===== src/rtl/mem_lsu_pkg.sv =====
// mem_lsu_pkg: shared constants and helpers for the memory-access stage.
//   CPU_WIDTH / REG_ADDR_WIDTH  datapath and register-index widths
//   INST_TYPE_IL / INST_TYPE_S  load and store opcodes
//   mem_size_e                  access size decoded from funct3[1:0]
// Optional feature macro consumed by mem_lsu: MEM_MISALIGN_TRAP_EN
package mem_lsu_pkg;

  localparam int unsigned CPU_WIDTH      = 32;
  localparam int unsigned REG_ADDR_WIDTH = 5;

  localparam logic [6:0] INST_TYPE_IL = 7'b0000011;
  localparam logic [6:0] INST_TYPE_S  = 7'b0100011;

  // funct3[1:0] size codes; funct3[2] selects zero-extension on loads
  localparam logic [1:0] F3_SZ_BYTE = 2'b00;
  localparam logic [1:0] F3_SZ_HALF = 2'b01;

  typedef enum logic [1:0] {
    SZ_BYTE = 2'd0,
    SZ_HALF = 2'd1,
    SZ_WORD = 2'd2
  } mem_size_e;

  function automatic mem_size_e f3_to_size(input logic [2:0] f3);
    mem_size_e sz;
    case (f3[1:0])
      F3_SZ_BYTE: sz = SZ_BYTE;
      F3_SZ_HALF: sz = SZ_HALF;
      default:    sz = SZ_WORD;
    endcase
    return sz;
  endfunction

endpackage


===== src/rtl/mem_align.sv =====
// mem_align: combinational lane logic for the load/store unit.
//   Store side: i_st_size/i_st_off/i_st_data -> o_be (byte enables),
//               o_wdata (lane-replicated store data)
//   Load side:  i_ld_size/i_ld_off/i_ld_unsigned/i_rdata -> o_ld_data
//               (selected lane, sign- or zero-extended to 32 bits)
module mem_align
  import mem_lsu_pkg::*;
(
  input  logic [1:0]           i_st_size,
  input  logic [1:0]           i_st_off,
  input  logic [CPU_WIDTH-1:0] i_st_data,
  output logic [3:0]           o_be,
  output logic [CPU_WIDTH-1:0] o_wdata,
  input  logic [1:0]           i_ld_size,
  input  logic [1:0]           i_ld_off,
  input  logic                 i_ld_unsigned,
  input  logic [CPU_WIDTH-1:0] i_rdata,
  output logic [CPU_WIDTH-1:0] o_ld_data
);

  logic [7:0]  w_ld_byte;
  logic [15:0] w_ld_half;

  always_comb begin
    o_be    = '0;
    o_wdata = '0;
    case (i_st_size)
      SZ_BYTE: begin
        o_be    = 4'b0001 << i_st_off;
        o_wdata = {4{i_st_data[7:0]}};
      end
      SZ_HALF: begin
        o_be    = i_st_off[1] ? 4'b1100 : 4'b0011;
        o_wdata = {2{i_st_data[15:0]}};
      end
      default: begin
        o_be    = '1;
        o_wdata = i_st_data;
      end
    endcase
  end

  assign w_ld_byte = i_rdata[{i_ld_off, 3'b000} +: 8];
  assign w_ld_half = i_ld_off[1] ? i_rdata[31:16] : i_rdata[15:0];

  always_comb begin
    o_ld_data = '0;
    case (i_ld_size)
      SZ_BYTE: o_ld_data = i_ld_unsigned ? {24'h0, w_ld_byte}
                                         : {{24{w_ld_byte[7]}}, w_ld_byte};
      SZ_HALF: o_ld_data = i_ld_unsigned ? {16'h0, w_ld_half}
                                         : {{16{w_ld_half[15]}}, w_ld_half};
      default: o_ld_data = i_rdata;
    endcase
  end

endmodule


===== src/rtl/mem_lsu.sv =====
// mem_lsu: load/store unit of the memory-access stage.
// Decodes the instruction held in the EX/MEM register, runs a req/gnt/rvalid
// data-bus transaction for loads and stores, stalls the pipeline until the
// access completes and registers the extended load result.
//   clk, rst (async, active-high)
//   inst_i, alu_res_i, rs2_data_i, reg_wr_en_i  from the EX/MEM register
//   adv_i         flow controller advances the upstream register
//   dbus_*        registered data-bus request, gnt/rvalid/rdata responses
//   mem_stall_o   combinational stall request
//   load_data_o   registered extended load data
//   reg_wr_en_o   write enable, suppressed on a misaligned access
//   misalign_o    misaligned-access flag
// Macro MEM_MISALIGN_TRAP_EN: when defined, misaligned half/word accesses are
// flagged and never reach the bus; otherwise the address is truncated to
// natural alignment and misalign_o is tied low.
module mem_lsu
  import mem_lsu_pkg::*;
(
  input  logic                 clk,
  input  logic                 rst,
  input  logic [CPU_WIDTH-1:0] inst_i,
  input  logic [CPU_WIDTH-1:0] alu_res_i,
  input  logic [CPU_WIDTH-1:0] rs2_data_i,
  input  logic                 reg_wr_en_i,
  input  logic                 adv_i,
  output logic                 dbus_req_o,
  output logic                 dbus_we_o,
  output logic [CPU_WIDTH-1:0] dbus_addr_o,
  output logic [3:0]           dbus_be_o,
  output logic [CPU_WIDTH-1:0] dbus_wdata_o,
  input  logic                 dbus_gnt_i,
  input  logic                 dbus_rvalid_i,
  input  logic [CPU_WIDTH-1:0] dbus_rdata_i,
  output logic                 mem_stall_o,
  output logic [CPU_WIDTH-1:0] load_data_o,
  output logic                 reg_wr_en_o,
  output logic                 misalign_o
);

  typedef enum logic [1:0] {
    ST_IDLE = 2'd0,
    ST_REQ  = 2'd1,
    ST_WAIT = 2'd2,
    ST_DONE = 2'd3
  } state_e;

  state_e r_state;
  state_e w_state_nxt;

  logic [6:0]           w_opcode;
  logic [2:0]           w_f3;
  logic                 w_is_load;
  logic                 w_is_store;
  logic                 w_access;
  logic                 w_access_ok;
  logic                 w_misalign;
  logic                 w_stall;
  mem_size_e            w_size;
  logic [CPU_WIDTH-1:0] w_eff_addr;
  logic [3:0]           w_be;
  logic [CPU_WIDTH-1:0] w_wdata;
  logic [CPU_WIDTH-1:0] w_ld_ext;
  logic                 w_unused_inst;

  logic                 r_req;
  logic                 r_we;
  logic [CPU_WIDTH-1:0] r_addr;
  logic [3:0]           r_be;
  logic [CPU_WIDTH-1:0] r_wdata;
  logic [1:0]           r_ld_size;
  logic [1:0]           r_ld_off;
  logic                 r_ld_uns;
  logic [CPU_WIDTH-1:0] r_load_data;

  assign w_opcode   = inst_i[6:0];
  assign w_f3       = inst_i[14:12];
  assign w_is_load  = (w_opcode == INST_TYPE_IL);
  assign w_is_store = (w_opcode == INST_TYPE_S);
  assign w_access   = w_is_load | w_is_store;
  assign w_size     = f3_to_size(w_f3);

  // rd and the upper immediate/register fields are not needed here
  assign w_unused_inst = ^{inst_i[31:15], inst_i[7 +: REG_ADDR_WIDTH]};

`ifdef MEM_MISALIGN_TRAP_EN
  always_comb begin
    w_misalign = 1'b0;
    if (w_access) begin
      if (w_size == SZ_HALF)
        w_misalign = alu_res_i[0];
      else if (w_size == SZ_WORD)
        w_misalign = (alu_res_i[1:0] != 2'b00);
    end
  end
  assign w_eff_addr = alu_res_i;
`else
  assign w_misalign = 1'b0;
  always_comb begin
    w_eff_addr = alu_res_i;
    if (w_size == SZ_HALF)
      w_eff_addr[0] = 1'b0;
    else if (w_size == SZ_WORD)
      w_eff_addr[1:0] = 2'b00;
  end
`endif

  assign w_access_ok = w_access & ~w_misalign;

  mem_align u_align (
    .i_st_size    (w_size),
    .i_st_off     (w_eff_addr[1:0]),
    .i_st_data    (rs2_data_i),
    .o_be         (w_be),
    .o_wdata      (w_wdata),
    .i_ld_size    (r_ld_size),
    .i_ld_off     (r_ld_off),
    .i_ld_unsigned(r_ld_uns),
    .i_rdata      (dbus_rdata_i),
    .o_ld_data    (w_ld_ext)
  );

  always_ff @(posedge clk or posedge rst) begin
    if (rst) r_state <= ST_IDLE;
    else     r_state <= w_state_nxt;
  end

  always_comb begin
    w_state_nxt = r_state;
    w_stall     = 1'b0;
    case (r_state)
      ST_IDLE: begin
        if (w_access_ok) begin
          w_stall     = 1'b1;
          w_state_nxt = ST_REQ;
        end
      end
      ST_REQ: begin
        w_stall = 1'b1;
        if (dbus_gnt_i)
          w_state_nxt = r_we ? ST_DONE : ST_WAIT;
      end
      ST_WAIT: begin
        w_stall = 1'b1;
        if (dbus_rvalid_i)
          w_state_nxt = ST_DONE;
      end
      ST_DONE: begin
        // hold here so a stopped upstream register cannot reissue the access
        if (adv_i)
          w_state_nxt = ST_IDLE;
      end
      default: w_state_nxt = ST_IDLE;
    endcase
  end

  // bus fields are captured only in IDLE, so they stay stable through REQ
  always_ff @(posedge clk or posedge rst) begin
    if (rst) begin
      r_req       <= 1'b0;
      r_we        <= 1'b0;
      r_addr      <= '0;
      r_be        <= '0;
      r_wdata     <= '0;
      r_ld_size   <= '0;
      r_ld_off    <= '0;
      r_ld_uns    <= 1'b0;
      r_load_data <= '0;
    end else begin
      case (r_state)
        ST_IDLE: begin
          if (w_access_ok) begin
            r_req     <= 1'b1;
            r_we      <= w_is_store;
            r_addr    <= {w_eff_addr[CPU_WIDTH-1:2], 2'b00};
            r_be      <= w_be;
            r_wdata   <= w_wdata;
            r_ld_size <= w_size;
            r_ld_off  <= w_eff_addr[1:0];
            r_ld_uns  <= w_f3[2];
          end
        end
        ST_REQ: begin
          if (dbus_gnt_i)
            r_req <= 1'b0;
        end
        ST_WAIT: begin
          if (dbus_rvalid_i)
            r_load_data <= w_ld_ext;
        end
        default: ;
      endcase
    end
  end

  assign dbus_req_o   = r_req;
  assign dbus_we_o    = r_we;
  assign dbus_addr_o  = r_addr;
  assign dbus_be_o    = r_be;
  assign dbus_wdata_o = r_wdata;
  assign load_data_o  = r_load_data;
  assign mem_stall_o  = w_stall & ~rst;
  assign misalign_o   = w_misalign & ~rst;
  assign reg_wr_en_o  = reg_wr_en_i & ~misalign_o;

endmodule


===== config.mk =====
export PLATFORM = asap7
export DESIGN_NAME = mem_lsu
export DESIGN_NICKNAME = d
export VERILOG_FILES = /design/src/rtl/mem_lsu_pkg.sv /design/src/rtl/mem_align.sv /design/src/rtl/mem_lsu.sv
export SDC_FILE = /design/constraint.sdc
export NUM_CORES = 1
export LEC_CHECK = 0
export ABC_AREA = 0
export ABC_CLOCK_PERIOD_IN_PS = 620
export BUFFER_PORTS_ARGS = -buffer_cell BUFx2_ASAP7_75t_R
export CORE_ASPECT_RATIO = 1.1
export CORE_MARGIN = 1
export CORE_UTILIZATION = 53
export CORNER = TC
export CTS_CLUSTER_DIAMETER = 10
export DETAILED_ROUTE_END_ITERATION = 6
export PLACE_DENSITY = 0.93
export SLEW_MARGIN = 20
export SYNTH_ARGS = -nofsm -noshare
export SYNTH_HDL_FRONTEND = slang
export SYNTH_SLANG_ARGS = --single-unit

===== constraint.sdc =====
# times in ps, capacitances in fF
create_clock -name clk -period 620 [get_ports clk]
set_input_delay 62 -clock clk [delete_from_list [all_inputs] [get_ports clk]]
set_output_delay 62 -clock clk [all_outputs]
set_load 0.5 [all_outputs]

===== asap7_excerpts/config.mk =====
# From asap7/config.mk (excerpt)
# The design's config.mk overrides what is set with ?=.
export DONT_USE_CELLS          = *x1p*_ASAP7* *xp*_ASAP7*
export DONT_USE_CELLS          += SDF* ICG*
export MIN_ROUTING_LAYER       ?= M2
export MIN_CLK_ROUTING_LAYER   ?= M4
export MAX_ROUTING_LAYER       ?= M7

===== asap7_excerpts/tech.lef =====
# From asap7/lef/asap7_tech_1x_201209.lef (excerpt)
LAYER M1
  TYPE ROUTING ;
  DIRECTION VERTICAL ;
  PITCH 0.036 ;
  WIDTH 0.018 ;
END M1
LAYER M2
  TYPE ROUTING ;
  DIRECTION HORIZONTAL ;
  WIDTH 0.018 ;
  PITCH 0.045 0.036 ;
END M2
LAYER M3
  TYPE ROUTING ;
  DIRECTION VERTICAL ;
  PITCH 0.036 ;
  WIDTH 0.018 ;
END M3
LAYER M4
  TYPE ROUTING ;
  DIRECTION HORIZONTAL ;
  PITCH 0.048 ;
  WIDTH 0.024 ;
END M4
LAYER M5
  TYPE ROUTING ;
  DIRECTION VERTICAL ;
  PITCH 0.048 ;
  WIDTH 0.024 ;
END M5
LAYER M6
  TYPE ROUTING ;
  DIRECTION HORIZONTAL ;
  PITCH 0.064 ;
  WIDTH 0.032 ;
END M6
LAYER M7
  TYPE ROUTING ;
  DIRECTION VERTICAL ;
  PITCH 0.064 ;
  WIDTH 0.032 ;
  TYPE ROUTING ;
  DIRECTION VERTICAL ;
END M7
# From asap7/lef/asap7sc7p5t_28_R_1x_220121a.lef (excerpt)
SITE asap7sc7p5t
  CLASS CORE ;
  SIZE 0.054 BY 0.270 ;
END asap7sc7p5t

===== asap7_excerpts/setRC.tcl =====
# From asap7/setRC.tcl (excerpt)
# Resistance in kohm and capacitance in fF, per um of wire. Final timing uses extracted values instead.
set_layer_rc -layer M2 -resistance 4.62311E-02 -capacitance 1.84542E-01
set_layer_rc -layer M3 -resistance 3.63251E-02 -capacitance 1.53955E-01
set_layer_rc -layer M4 -resistance 2.03083E-02 -capacitance 1.89434E-01
set_layer_rc -layer M5 -resistance 1.93005E-02 -capacitance 1.71593E-01
set_layer_rc -layer M6 -resistance 1.18619E-02 -capacitance 1.76146E-01
set_layer_rc -layer M7 -resistance 1.25311E-02 -capacitance 1.47030E-01
set_wire_rc -signal -resistance 3.23151E-02 -capacitance 1.73323E-01
set_wire_rc -clock -resistance 5.13971E-02 -capacitance 1.44549E-01

===== asap7_excerpts/cells.lib =====
/* Excerpt of the cell library that the flow read, with its values unchanged. Cells: for some kinds
   of gate, the type with the most instances after synthesis of run 1. Some cells of the worst setup
   path after synthesis of run 1 are included. Some of that path's arcs have their delay table, with
   only the index points near the path's slews and loads. Of an arc's conditions, only those that
   set its delay on the path are kept. All files have the units and conditions of the first. Other
   cells, attributes and tables are omitted. */
/* asap7/lib/NLDM/asap7sc7p5t_INVBUF_RVT_TT_nldm_220122.lib.gz */
library (asap7sc7p5t_INVBUF_RVT_TT_nldm_211120) {
  delay_model : table_lookup;
  capacitive_load_unit (1,ff);
  leakage_power_unit : "1pW";
  time_unit : "1ps";
  voltage_unit : "1V";
  nom_temperature : 25;
  nom_voltage : 0.7;
  operating_conditions (PVT_0P7V_25C) {
    process : 1;
    temperature : 25;
    voltage : 0.7;
  }
  lu_table_template (delay_template_7x7_x1) {
    variable_1 : input_net_transition;
    variable_2 : total_output_net_capacitance;
  }
  cell (INVx1_ASAP7_75t_R) {
    area : 0.04374;
    leakage_power () {
      value : 51.1588;
    }
    pin (Y) {
      direction : output;
      function : "!A";
      max_capacitance : 46.08;
      timing () {
        related_pin : "A";
        timing_sense : negative_unate;
        timing_type : combinational;
        cell_fall (delay_template_7x7_x1) {
          index_1 ("5, 10");
          index_2 ("11.52, 23.04, 46.08");
          values ( \
            "41.1426, 78.379, 153.031", \
            "42.761, 80.0613, 154.617" \
          );
        }
      }
    }
    pin (A) {
      direction : input;
      capacitance : 0.619928;
    }
  }
}
/* asap7/lib/NLDM/asap7sc7p5t_OA_RVT_TT_nldm_211120.lib.gz */
library (asap7sc7p5t_OA_RVT_TT_nldm_211120) {
  lu_table_template (delay_template_7x7_x1) {
    variable_1 : input_net_transition;
    variable_2 : total_output_net_capacitance;
  }
  cell (OA211x2_ASAP7_75t_R) {
    area : 0.11664;
    pin (Y) {
      direction : output;
      function : "(A1 * B * C) + (A2 * B * C)";
      max_capacitance : 92.16;
      timing () {
        related_pin : "B";
        timing_sense : positive_unate;
        timing_type : combinational;
        when : "(A1 * A2 * C)";
        cell_fall (delay_template_7x7_x1) {
          index_1 ("160, 320");
          index_2 ("1.44, 2.88, 5.76");
          values ( \
            "82.877, 87.5061, 94.5731", \
            "113.474, 118.779, 126.622" \
          );
        }
      }
    }
    pin (A1) {
      direction : input;
      capacitance : 0.488092;
    }
    pin (A2) {
      direction : input;
      capacitance : 0.516908;
    }
    pin (B) {
      direction : input;
      capacitance : 0.393812;
    }
    pin (C) {
      direction : input;
      capacitance : 0.404454;
    }
  }
  cell (OA21x2_ASAP7_75t_R) {
    area : 0.10206;
    leakage_power () {
      value : 177.822;
    }
    pin (Y) {
      direction : output;
      function : "(A1 * B) + (A2 * B)";
      max_capacitance : 92.16;
    }
    pin (A1) {
      direction : input;
      capacitance : 0.554684;
    }
    pin (A2) {
      direction : input;
      capacitance : 0.584891;
    }
    pin (B) {
      direction : input;
      capacitance : 0.572654;
    }
  }
}
/* asap7/lib/NLDM/asap7sc7p5t_SEQ_RVT_TT_nldm_220123.lib */
library (asap7sc7p5t_SEQ_RVT_TT_nldm_220123) {
  cell (DFFASRHQNx1_ASAP7_75t_R) {
    area : 0.37908;
    leakage_power () {
      value : 288.555;
    }
    pin (QN) {
      direction : output;
      function : "IQN";
      max_capacitance : 46.08;
    }
    pin (CLK) {
      direction : input;
      capacitance : 0.462899;
    }
    pin (D) {
      direction : input;
      capacitance : 0.561679;
    }
    pin (RESETN) {
      direction : input;
      capacitance : 0.73979;
    }
    pin (SETN) {
      direction : input;
      capacitance : 1.07945;
    }
    ff (IQN,IQNN) {
      clear : "!SETN";
      clocked_on : "CLK";
      next_state : "!D";
      preset : "!RESETN";
    }
  }
}

# Use of the excerpt's cells after synthesis of run 1
[synth_cells_by_type]
columns = ["cell", "count", "area_um2"]
rows = [
  ["INVx1", 132, 5.774],
  ["OA21x2", 119, 12.145],
  ["DFFASRHQNx1", 107, 40.562],
  ["OA211x2", 28, 3.266],
  ["other types (26)", 299, 30.749],
  ["total", 685, 92.496],
]

# Worst setup path after synthesis of run 1, arc by arc
# OpenSTA, ideal clock, no wires.
[synth_path_start]
path_type = "input-to-output"
port_arrival_ps = 62.0
[synth_path_arcs]
columns = ["cell", "arc", "edges", "input_transition_ps", "fanout", "load_fF", "cell_delay_ps", "out_arrival_ps"]
rows = [
  ["INVx1", "A->Y", "rise->fall", 0.0, 108, 79.28, 259.2, 321.2],
  ["OA211x2", "B->Y", "fall->fall", 528.3, 1, 0.50, 149.3, 470.4],
]
[synth_capture]
arrival_ps = 470.4
t_required_ps = 558.0
setup_slack_ps = 87.6

==> flow_summary.json, run 1 <==
{
  "min_period_ps": 436.1,
  "nets": 1104,
  "crit_chain": "INVx1 > AO21x1 > AO32x1 > OA31x2",
  "cts_buffers": 9,
  "avgSynthCellArea_um2": 0.1350,
  "ys_ff_latch": 107,
  "slew_headroom_pct": 35.68,
  "timing.critical_path.buf_inv": 1,
  "reg2regPathDepth": 4,
  "root_buffer": "BUFx4",
  "cp_top_family": "compound AO/OA/AOI/OAI gates",
  "cts_resized": 0,
  "cts_tree": "done",
  "status": "finished, final reports clean",
  "synth_top_area_share_pct": 43.85,
  "maxCapViolCount": 0,
  "power_switching_uw": 335.5,
  "fillers": 871,
  "dieWidth_um": 14.60,
  "clk_latency_ps": 70,
  "chipHeight_um": 15.86,
  "yosys.area.top_type": "DFFASRHQNx1",
  "total_power_uw": 927.4,
  "cts_buffer_depth": 2,
  "wl_per_cell_um": 2.039,
  "dpl_cell_area_um2": 111.6,
  "first_global_vias": 6807,
  "gp_congestion": 0.5977,
  "final_common_cell": "BUFx2",
  "cp_max_fo": 24,
  "io_buffers": 211,
  "cp.required_ps": 677,
  "synth_area_leaders": "DFFASRHQNx1 (44%), OA21x2 (13%), INVx1 (6.2%), NAND2x1 (5.1%), AOI21x1 (4.5%)",
  "clock-sinks": 107,
  "async_reset_ff_share_pct": 100.0,
  "setup_violations": 0,
  "fin_skew_ps": 5.982,
  "drt_iter0_markers": 247,
  "synthCells": 685,
  "p_seq_share_pct": 39.5,
  "drc": 0,
  "final_hold_viol_count": 0,
  "area.growth.synth_to_final_pct": 23.19,
  "grt_max_degree": 65,
  "min_to": "r_ld_uns$_DFFE_PP0P_",
  "min-delay-start": "inst_i[14]",
  "worst_pin_slew_ps": 205.8,
  "seq_area_frac_synth_pct": 43.85,
  "hold_buffers": 0,
  "firstDrtPassIters": 6,
  "grt_pass1_wl_um": 3364,
  "cellPowerDensity_nw_per_um2": 8139,
  "period_share_pct": 70.34,
  "cp.arrival_ps": 493,
  "clk_pin_slew_ps": 35,
  "overflow": 0,
  "syn-cell-area_um2": 92.50,
  "start_kind": "flip-flop",
  "fin_ws_ps": 183.9,
  "fmax_ghz": 2.293,
  "slowest_delay_ps": 132,
  "p_sw_share_pct": 36.18,
  "grt_usage_pct": 11.38,
  "fin_area_um2": 113.9,
  "vdd_drop_max_v": 0.002539,
  "critPathKind": "reg -> reg",
  "num_vias": 7351,
  "initial_core_util_pct": 53.62,
  "routed_wirelength_um": 2196,
  "clock_power_share_pct": 12.9,
  "end_kind": "flip-flop",
  "htreeDepth": 3,
  "cp.depth": 4,
  "n_antenna_cell": 0,
  "pre_cts_slack_ps": 197.9,
  "coreArea_um2": 172.5,
  "rrSetupSlack_ps": 184,
  "cpMaxStageDelayCell": "DFFASRHQNx1",
  "dpl.hpwl_um": 1648,
  "layout_common_cells": "BUFx2 (211), INVx1 (131), OA21x2 (119)",
  "antenna_left": 0,
  "viasPerCell": 6.825,
  "r2r_end": "load_data_o[7]$_DFFE_PP0P_",
  "num_io_pins": 239,
  "core.rowCount": 51,
  "p_leak_nw": 83.28,
  "layout-drive-gt1-share_pct": 46.77,
  "yosys.cell_types.count": 30,
  "die-area_um2": 231.4,
  "rsz0062_at_grt": "no",
  "hold_class": "in -> reg",
  "yosys_warnings": 1,
  "slew_viol_final": 0,
  "worstReg2RegStart": "r_ld_off[1]$_DFFE_PP0P_",
  "pwr-share-comb_pct": 47.6,
  "synth_ff_type": "DFFASRHQNx1",
  "hold_path_depth": 2,
  "p_int_uw": 591.8,
  "cts_setup_buffers": 0,
  "whs_ps": 9.601,
  "finalSetupTns_ps": 0
}
==> synth_stat cells, types with 2 or more instances <==
master	count
AND2x2	36
AND3x1	6
AND4x1	2
AO21x1	11
AO221x1	18
AO32x1	2
AOI21x1	36
AOI221x1	8
AOI22x1	16
BUFx2	34
BUFx3	8
BUFx6f	8
DFFASRHQNx1	107
INVx1	132
NAND2x1	54
NOR2x1	4
OA211x2	28
OA21x2	119
OAI21x1	2
OR2x2	34
OR3x1	11
==> worst reg2reg max path: stages (launching register included) <==
cell and delay, ps:
DFFASRHQNx1 132, INVx1 54, AO21x1 78, AO32x1 100, OA31x2 58
==> logic make-up (layout without fill, tap and decap cells) <==
logic type / Yosys count / count (layout) / share of synthesized area (%)
and+or+nand+nor: 150 / 150 / 14.53
AOI/OAI and AO/OA: 241 / 241 / 30.11
buffers and inverters: 185 / 367 / 11.41
DFF: 107 / 107 / 43.85
other: 2 / 110 / 0.09458
==> state kept, by name, summed over array words and instances, names as in the netlist <==
signal        count
dbus_be_o         4
dbus_we_o         1
r_ld_uns          1
r_ld_off          2
r_state           2
r_ld_size         2
dbus_addr_o      30
dbus_req_o        1
dbus_wdata_o     32
load_data_o      32
==> metrics by stage <==
stage               util, %  cells
floorplan                 -    793
global placement      64.66   1061
detailed placement    64.66   1061
global route          66.05   1077
finish                66.05   1077
CTS                   66.05   1077
==> worst max-delay path by stage <==
stage	startpoint	to	slack, ps
6_report	r_ld_off[1]$_DFFE_PP0P_	load_data_o[7]$_DFFE_PP0P_	184
2_1_floorplan	rst	mem_stall_o	88
3_5_place_dp	r_ld_off[1]$_DFFE_PP0P_	load_data_o[7]$_DFFE_PP0P_	198
5_1_grt	r_ld_off[1]$_DFFE_PP0P_	load_data_o[7]$_DFFE_PP0P_	175
4_1_cts	r_ld_off[1]$_DFFE_PP0P_	load_data_o[7]$_DFFE_PP0P_	195
3_3_place_gp	r_ld_off[1]$_DFFE_PP0P_	load_data_o[7]$_DFFE_PP0P_	199
==> per-layer routing <==
metal / global-route usage [%] / vias up / wire length (µm)
M7: 0 / - / 0
M6: 0 / 0 / 0
M5: 4.570 / 0 / 128
M4: 4.899 / 133 / 306
M3: 22.82 / 632 / 1077
M2: 23.80 / 3886 / 684
M1: - / 2700 / -
==> layout make-up <==
cell class / instances / area (µm²) / share of cell area (%)
clock buffer: 9 / 0.9185 / 0.8061
multi-input combinational: 391 / 41.29 / 36.24
sequential: 107 / 40.56 / 35.60
clock inverter: 7 / 1.473 / 1.292
tie: 110 / 4.811 / 4.223
timing repair buffer: 218 / 16.05 / 14.09
inverter: 133 / 5.861 / 5.144
tap: 102 / 2.974 / 2.610
==> power by group through the flow <==
stage / registers (mW) / logic [mW] / clock network (mW)
after global routing: 0.371 / 0.463 / 0.126
after floorplan: 0.363 / 0.324 / 0
after CTS: 0.366 / 0.442 / 0.120
after detailed placement: 0.374 / 0.440 / 0
final: 0.366 / 0.441 / 0.120
after global placement: 0.372 / 0.434 / 0
Note: power is estimated with default switching activity, not from simulation.
==> run 2, diff against run 1 <==
--- a/config.mk
+++ b/config.mk
@@ -5,16 +5,16 @@
 export SDC_FILE = /design/constraint.sdc
 export NUM_CORES = 1
 export LEC_CHECK = 0
-export ABC_AREA = 0
-export ABC_CLOCK_PERIOD_IN_PS = 620
+export ABC_AREA = 1
+export ABC_CLOCK_PERIOD_IN_PS = 361
 export BUFFER_PORTS_ARGS = -buffer_cell BUFx2_ASAP7_75t_R
 export CORE_ASPECT_RATIO = 1.1
 export CORE_MARGIN = 1
-export CORE_UTILIZATION = 53
+export CORE_UTILIZATION = 48
 export CORNER = TC
 export CTS_CLUSTER_DIAMETER = 10
 export DETAILED_ROUTE_END_ITERATION = 6
-export PLACE_DENSITY = 0.93
+export PLACE_DENSITY = 0.89
 export SLEW_MARGIN = 20
 export SYNTH_ARGS = -nofsm -noshare
 export SYNTH_HDL_FRONTEND = slang
==> constraint.sdc (replaced) <==
# times in ps, capacitances in fF
create_clock -name clk -period 361 [get_ports clk]
set_input_delay 36.1 -clock clk [delete_from_list [all_inputs] [get_ports clk]]
set_output_delay 36.1 -clock clk [all_outputs]
set_load 0.5 [all_outputs]
==> flow_summary.json, run 2 <==
{
  "pre_cts_slack_ps": 56.07,
  "setup_violations": 0,
  "synth_ff_type": "DFFASRHQNx1",
  "fin_ws_ps": 42.31,
  "ys_ff_latch": 107,
  "gp_congestion": 0.5897,
  "stdcell_count": 1179,
  "initial_core_util_pct": 49.26,
  "nets": 1202,
  "n_antenna_cell": 0,
  "num_vias": 7261,
  "cp.required_ps": 325,
  "cp_max_fo": 7,
  "violations": "hold timing",
  "coreArea_um2": 189.3,
  "critPathKind": "reg -> out",
  "finalSetupTns_ps": 0,
  "antenna_left": 0,
  "cts_buffer_depth": 2,
  "area.growth.synth_to_final_pct": 31.32,
  "p_leak_nw": 91.64,
  "firstDrtPassIters": 4,
  "status": "finished with violations",
  "dieWidth_um": 15.29,
  "final_util_pct": 64.68,
  "first_global_vias": 7202,
  "viasPerCell": 6.159,
  "r2r_end": "dbus_wdata_o[13]$_DFFE_PP0P_",
  "reg2regPathDepth": 6,
  "hold_class": "in -> async",
  "fmax_ghz": 3.138,
  "fillers": 933,
  "worstReg2RegStart": "r_state[1]$_DFFE_PP0P_",
  "clk_pin_slew_ps": 34,
  "io_buffers": 211,
  "core.rowCount": 53,
  "grt_pass1_wl_um": 3436,
  "whs_ps": -0.3551,
  "startpoint": "r_state[1]$_DFFE_PP0P_",
  "drt_iter0_markers": 170,
  "start_kind": "flip-flop",
  "slew_viol_final": 0,
  "yosys_warnings": 1,
  "synth_commonest_cells": "INVx1 (126), DFFASRHQNx1 (107), AOI21x1 (77)",
  "synth_area_leaders": "DFFASRHQNx1 (43%), AOI21x1 (9.6%), OAI21x1 (7.8%), NAND2x2 (6.4%), INVx1 (5.9%)",
  "fin_skew_ps": 6.235,
  "vdd_drop_max_v": 0.003535,
  "clock-sinks": 107,
  "placedCellCount": 1062,
  "avgSynthCellArea_um2": 0.1409,
  "yosysMostFrequentCell": "INVx1",
  "end_kind": "output port",
  "cp.arrival_ps": 283,
  "cp-endpoint": "mem_stall_o",
  "rrSetupSlack_ps": 46,
  "final_hold_viol_count": 1,
  "chipHeight_um": 16.62,
  "async_reset_ff_share_pct": 100.0,
  "routed_wirelength_um": 2134,
  "overflow": 0,
  "rsz0062_at_grt": "no",
  "cts_tree": "done",
  "cts_setup_buffers": 0,
  "slew_headroom_pct": 30.60,
  "synthCells": 662,
  "worst_pin_slew_ps": 222.1,
  "maxCapViolCount": 0,
  "layout-drive-gt1-share_pct": 43.15,
  "final_common_cell": "BUFx2",
  "dpl.hpwl_um": 1570,
  "wl_per_cell_um": 1.810,
  "die-area_um2": 254.1,
  "drc": 0,
  "num_io_pins": 239,
  "seq_area_frac_synth_pct": 43.50,
  "grt_max_degree": 108,
  "min_period_ps": 318.7,
  "layout_common_cells": "BUFx2 (312), INVx1 (125), DFFASRHQNx1 (107), TIEHIx1 (107), AOI21x1 (77)",
  "root_buffer": "BUFx4",
  "cts_buffers": 9,
  "synth_top_area_share_pct": 43.50,
  "yosys.cell_types.count": 30,
  "cellPowerDensity_nw_per_um2": 12720,
  "htreeDepth": 3,
  "syn-cell-area_um2": 93.25,
  "grt_usage_pct": 10.39,
  "yosys.area.top_type": "DFFASRHQNx1",
  "period_share_pct": 88.28,
  "clk_latency_ps": 69
}
[run 2: changes by cell type after synthesis, moves of 16 or more]
cell,delta
AO221x1,-18
OA211x2,-20
OR2x2,-33
NAND2x1,-19
OAI21x1,+60
BUFx2,-16
OA21x2,-101
NOR2x1,+40
AOI21x1,+41
NAND2x2,+40
[run 2: area by class of cell]
type / instances / area, µm² / share of cell area, %
timing repair buffer: 327 / 24.47 / 19.98
multi-input combinational: 383 / 41.67 / 34.03
clock buffer: 9 / 0.9185 / 0.7501
sequential: 107 / 40.56 / 33.12
tap: 106 / 3.091 / 2.524
inverter: 130 / 5.774 / 4.715
tie: 110 / 4.811 / 3.929
clock inverter: 7 / 1.166 / 0.9525
[run 2: layer usage]
metal	vias to the layer above	routed length [µm]	track usage, %
M5	4	104	3.330
M1	2759	-	-
M2	3813	650	21.02
M3	562	1073	21.90
M4	121	304	4.563
M6	2	0	0.02536
M7	-	1	0
[run 2: kinds of logic (layout without fill, tap and decap cells)]
logic type | Yosys count | count (layout) | synth area share, %
other | 2 | 110 | 0.09381
DFF | 107 | 107 | 43.50
and+or+nand+nor | 180 | 180 | 19.65
buffers and inverters | 170 | 473 | 11.73
AOI/OAI and AO/OA | 203 | 203 | 25.03
[run 2: worst min path at each step]
stage,from,to,slack (ps)
global placement,dbus_addr_o[26]$_DFFE_PP0P_,dbus_addr_o[26]$_DFFE_PP0P_,56
floorplan,alu_res_i[10],dbus_addr_o[10]$_DFFE_PP0P_,40
global route,rs2_data_i[27],dbus_wdata_o[27]$_DFFE_PP0P_,0.2
detailed placement,dbus_addr_o[19]$_DFFE_PP0P_,dbus_addr_o[19]$_DFFE_PP0P_,56
CTS,rs2_data_i[12],dbus_wdata_o[12]$_DFFE_PP0P_,0.1
finish,rst,load_data_o[26]$_DFFE_PP0P_,-0.4
[run 2: repair_timing]
action | in CTS | in global routing
hold buffers | 98 | 3
resized for setup | 0 | 0
hold endpoints to repair | 68 | 3
[run 2: worst max-delay path: stages (launching register included)]
cell and delay, ps:
DFFASRHQNx1 86, AND2x2 36, INVx2 21, AOI21x1 25, AOI211x1 21, BUFx2 22
[run 2: power breakdown]
group          total [mW]  internal (mW)  switching, mW
Clock               0.191         0.0584          0.133
Combinational       0.703          0.345          0.358
Sequential          0.664          0.560          0.104
[run 2: per-stage QoR]
step	total power [mW]	hold slack, ps	instance area [µm²]
floorplan	1.135	40.48	97.98
global placement	1.344	55.97	113.0
detailed placement	1.359	56.46	113.0
CTS	1.560	0.1266	122.2
global route	1.621	0.1717	122.5
finish	1.558	-0.3551	122.5
==> run 3, diff against run 2 <==
--- a/config.mk
+++ b/config.mk
@@ -6,15 +6,15 @@
 export NUM_CORES = 1
 export LEC_CHECK = 0
 export ABC_AREA = 1
-export ABC_CLOCK_PERIOD_IN_PS = 361
+export ABC_CLOCK_PERIOD_IN_PS = 410
 export BUFFER_PORTS_ARGS = -buffer_cell BUFx2_ASAP7_75t_R
 export CORE_ASPECT_RATIO = 1.1
 export CORE_MARGIN = 1
-export CORE_UTILIZATION = 48
+export CORE_UTILIZATION = 56
 export CORNER = TC
 export CTS_CLUSTER_DIAMETER = 10
 export DETAILED_ROUTE_END_ITERATION = 6
-export PLACE_DENSITY = 0.89
+export PLACE_DENSITY = 0.95
 export SLEW_MARGIN = 20
 export SYNTH_ARGS = -nofsm -noshare
 export SYNTH_HDL_FRONTEND = slang
==> constraint.sdc (replaced) <==
# times in ps, capacitances in fF
create_clock -name clk -period 410 [get_ports clk]
set_input_delay 41 -clock clk [delete_from_list [all_inputs] [get_ports clk]]
set_output_delay 41 -clock clk [all_outputs]
set_load 0.5 [all_outputs]
==> flow_summary.json, run 3 (synthesized netlist as in run 2, its figures left out) <==
{
  "status": "finished, final reports clean",
  "cp_max_fo": 42,
  "dieWidth_um": 14.30,
  "viasPerCell": 6.181,
  "io_buffers": 211,
  "cp.arrival_ps": 377,
  "drt_iter0_markers": 243,
  "cellPowerDensity_nw_per_um2": 11470,
  "worst_pin_slew_ps": 182.0,
  "routed.top_layer": "M5",
  "p_leak_nw": 89.16,
  "end_kind": "flip-flop",
  "dpl_cell_area_um2": 112.7,
  "firstDrtPassIters": 4,
  "core.rowCount": 49,
  "root_buffer": "BUFx4",
  "grt_max_degree": 53,
  "rrSetupSlack_ps": 81,
  "clk_latency_ps": 67,
  "m4_length_um": 289,
  "die-area_um2": 222.2,
  "fin_area_um2": 118.9,
  "drc": 0,
  "wl_per_cell_um": 1.852,
  "htreeDepth": 3,
  "layout_common_cells": "BUFx2 (271), INVx1 (125), DFFASRHQNx1 (107), TIEHIx1 (107), AOI21x1 (77)",
  "num_io_pins": 239,
  "num_vias": 6954,
  "worstReg2RegStart": "r_state[0]$_DFFE_PP0P_",
  "min_to": "dbus_wdata_o[16]$_DFFE_PP0P_",
  "initial_core_util_pct": 57.50,
  "reg2regPathDepth": 7,
  "fmax_ghz": 3.037,
  "setup_violations": 0,
  "min_period_ps": 329.3,
  "fin_skew_ps": 4.594,
  "critPathKind": "reg -> reg",
  "rsz0062_at_grt": "no",
  "grt_pass1_wl_um": 3303,
  "chipHeight_um": 15.53,
  "antenna_left": 0,
  "nets": 1156,
  "hold_path_depth": 4,
  "layout-drive-gt1-share_pct": 40.60,
  "cts_tree": "done",
  "clk_pin_slew_ps": 33,
  "first_global_vias": 6929,
  "slew_headroom_pct": 43.12,
  "cts_buffers": 9,
  "cts_buffer_depth": 2,
  "hold_class": "in -> reg",
  "final_hold_viol_count": 0,
  "gp_congestion": 0.5647,
  "dpl.hpwl_um": 1583,
  "coreArea_um2": 162.2,
  "wl_m2_um": 635,
  "slew_viol_final": 0,
  "overflow": 0,
  "vdd_drop_max_v": 0.003366,
  "grt_usage_pct": 11.49,
  "period_share_pct": 80.31,
  "finalSetupTns_ps": 0,
  "min-delay-start": "rs2_data_i[16]",
  "start_kind": "flip-flop",
  "area.growth.synth_to_final_pct": 27.55,
  "routed_wirelength_um": 2083,
  "r2r_end": "load_data_o[11]$_DFFE_PP0P_",
  "clock-sinks": 107,
  "wl_m3_um": 1061,
  "final_common_cell": "BUFx2",
  "n_antenna_cell": 0,
  "maxCapViolCount": 0,
  "cp.required_ps": 458
}
## run 3: stage by stage
stage	utilization (%)	std cells	power (mW)	worst slack, ps	hold slack (ps)
final	73.34	1125	1.364	80.74	3.223
after global routing	73.34	1125	1.417	66.94	0.03070
after CTS	73.16	1121	1.367	85.56	1.365
after detailed placement	69.49	1049	1.198	86.88	56.64
after global placement	69.49	1049	1.184	91.71	55.95
after floorplan	-	770	0.9990	83.87	45.38
## run 3: worst max path at each step
stage | from | end | slack, ps | cells after the start
6_report | r_state[0]$_DFFE_PP0P_ | load_data_o[11]$_DFFE_PP0P_ | 81 | 7
3_3_place_gp | r_state[0]$_DFFE_PP0P_ | load_data_o[11]$_DFFE_PP0P_ | 92 | 7
2_1_floorplan | rst | dbus_addr_o[10]$_DFFE_PP0P_ | 84 | 1
5_1_grt | r_state[0]$_DFFE_PP0P_ | load_data_o[11]$_DFFE_PP0P_ | 67 | 7
4_1_cts | r_state[0]$_DFFE_PP0P_ | load_data_o[11]$_DFFE_PP0P_ | 86 | 7
3_5_place_dp | r_state[0]$_DFFE_PP0P_ | load_data_o[11]$_DFFE_PP0P_ | 87 | 7
## run 3: timing repair
item / 4_1_cts / 5_1_grt
setup buffers: 0 / 0
hold endpoints to repair: 64 / 4
resized for setup: 0 / 0
hold buffers: 56 / 4
setup endpoints to repair: 0 / 0
## run 3: worst max-delay path, stage by stage (launching register included)
cell,delay [ps]
DFFASRHQNx1,77
INVx1,31
NOR2x1,17
NAND2x1,59
BUFx10,56
AO21x1,28
NOR2x1,14
AOI21x1,13
## run 3: layer usage
layer / track usage (%) / up-vias
M5: 3.681 / 0
M4: 5.717 / 108
M1: - / 2667
M3: 24.13 / 514
M6: 0 / 0
M7: 0 / -
M2: 22.70 / 3665
## run 3: final cells by class
type	instances	area, µm²
inverters	130	5.774
clock buffers	10	1.094
fillers	732	43.23
well taps	98	2.858
multi-input cells	383	41.67
repair buffers	281	21.39
clock inverters	6	0.7873
tie cells	110	4.811
flip-flops and latches	107	40.56
## run 3: power breakdown
group          switching (mW)  total [mW]  internal (mW)
combinational           0.313       0.613          0.300
sequential             0.0916       0.584          0.493
clock                   0.110       0.167         0.0566
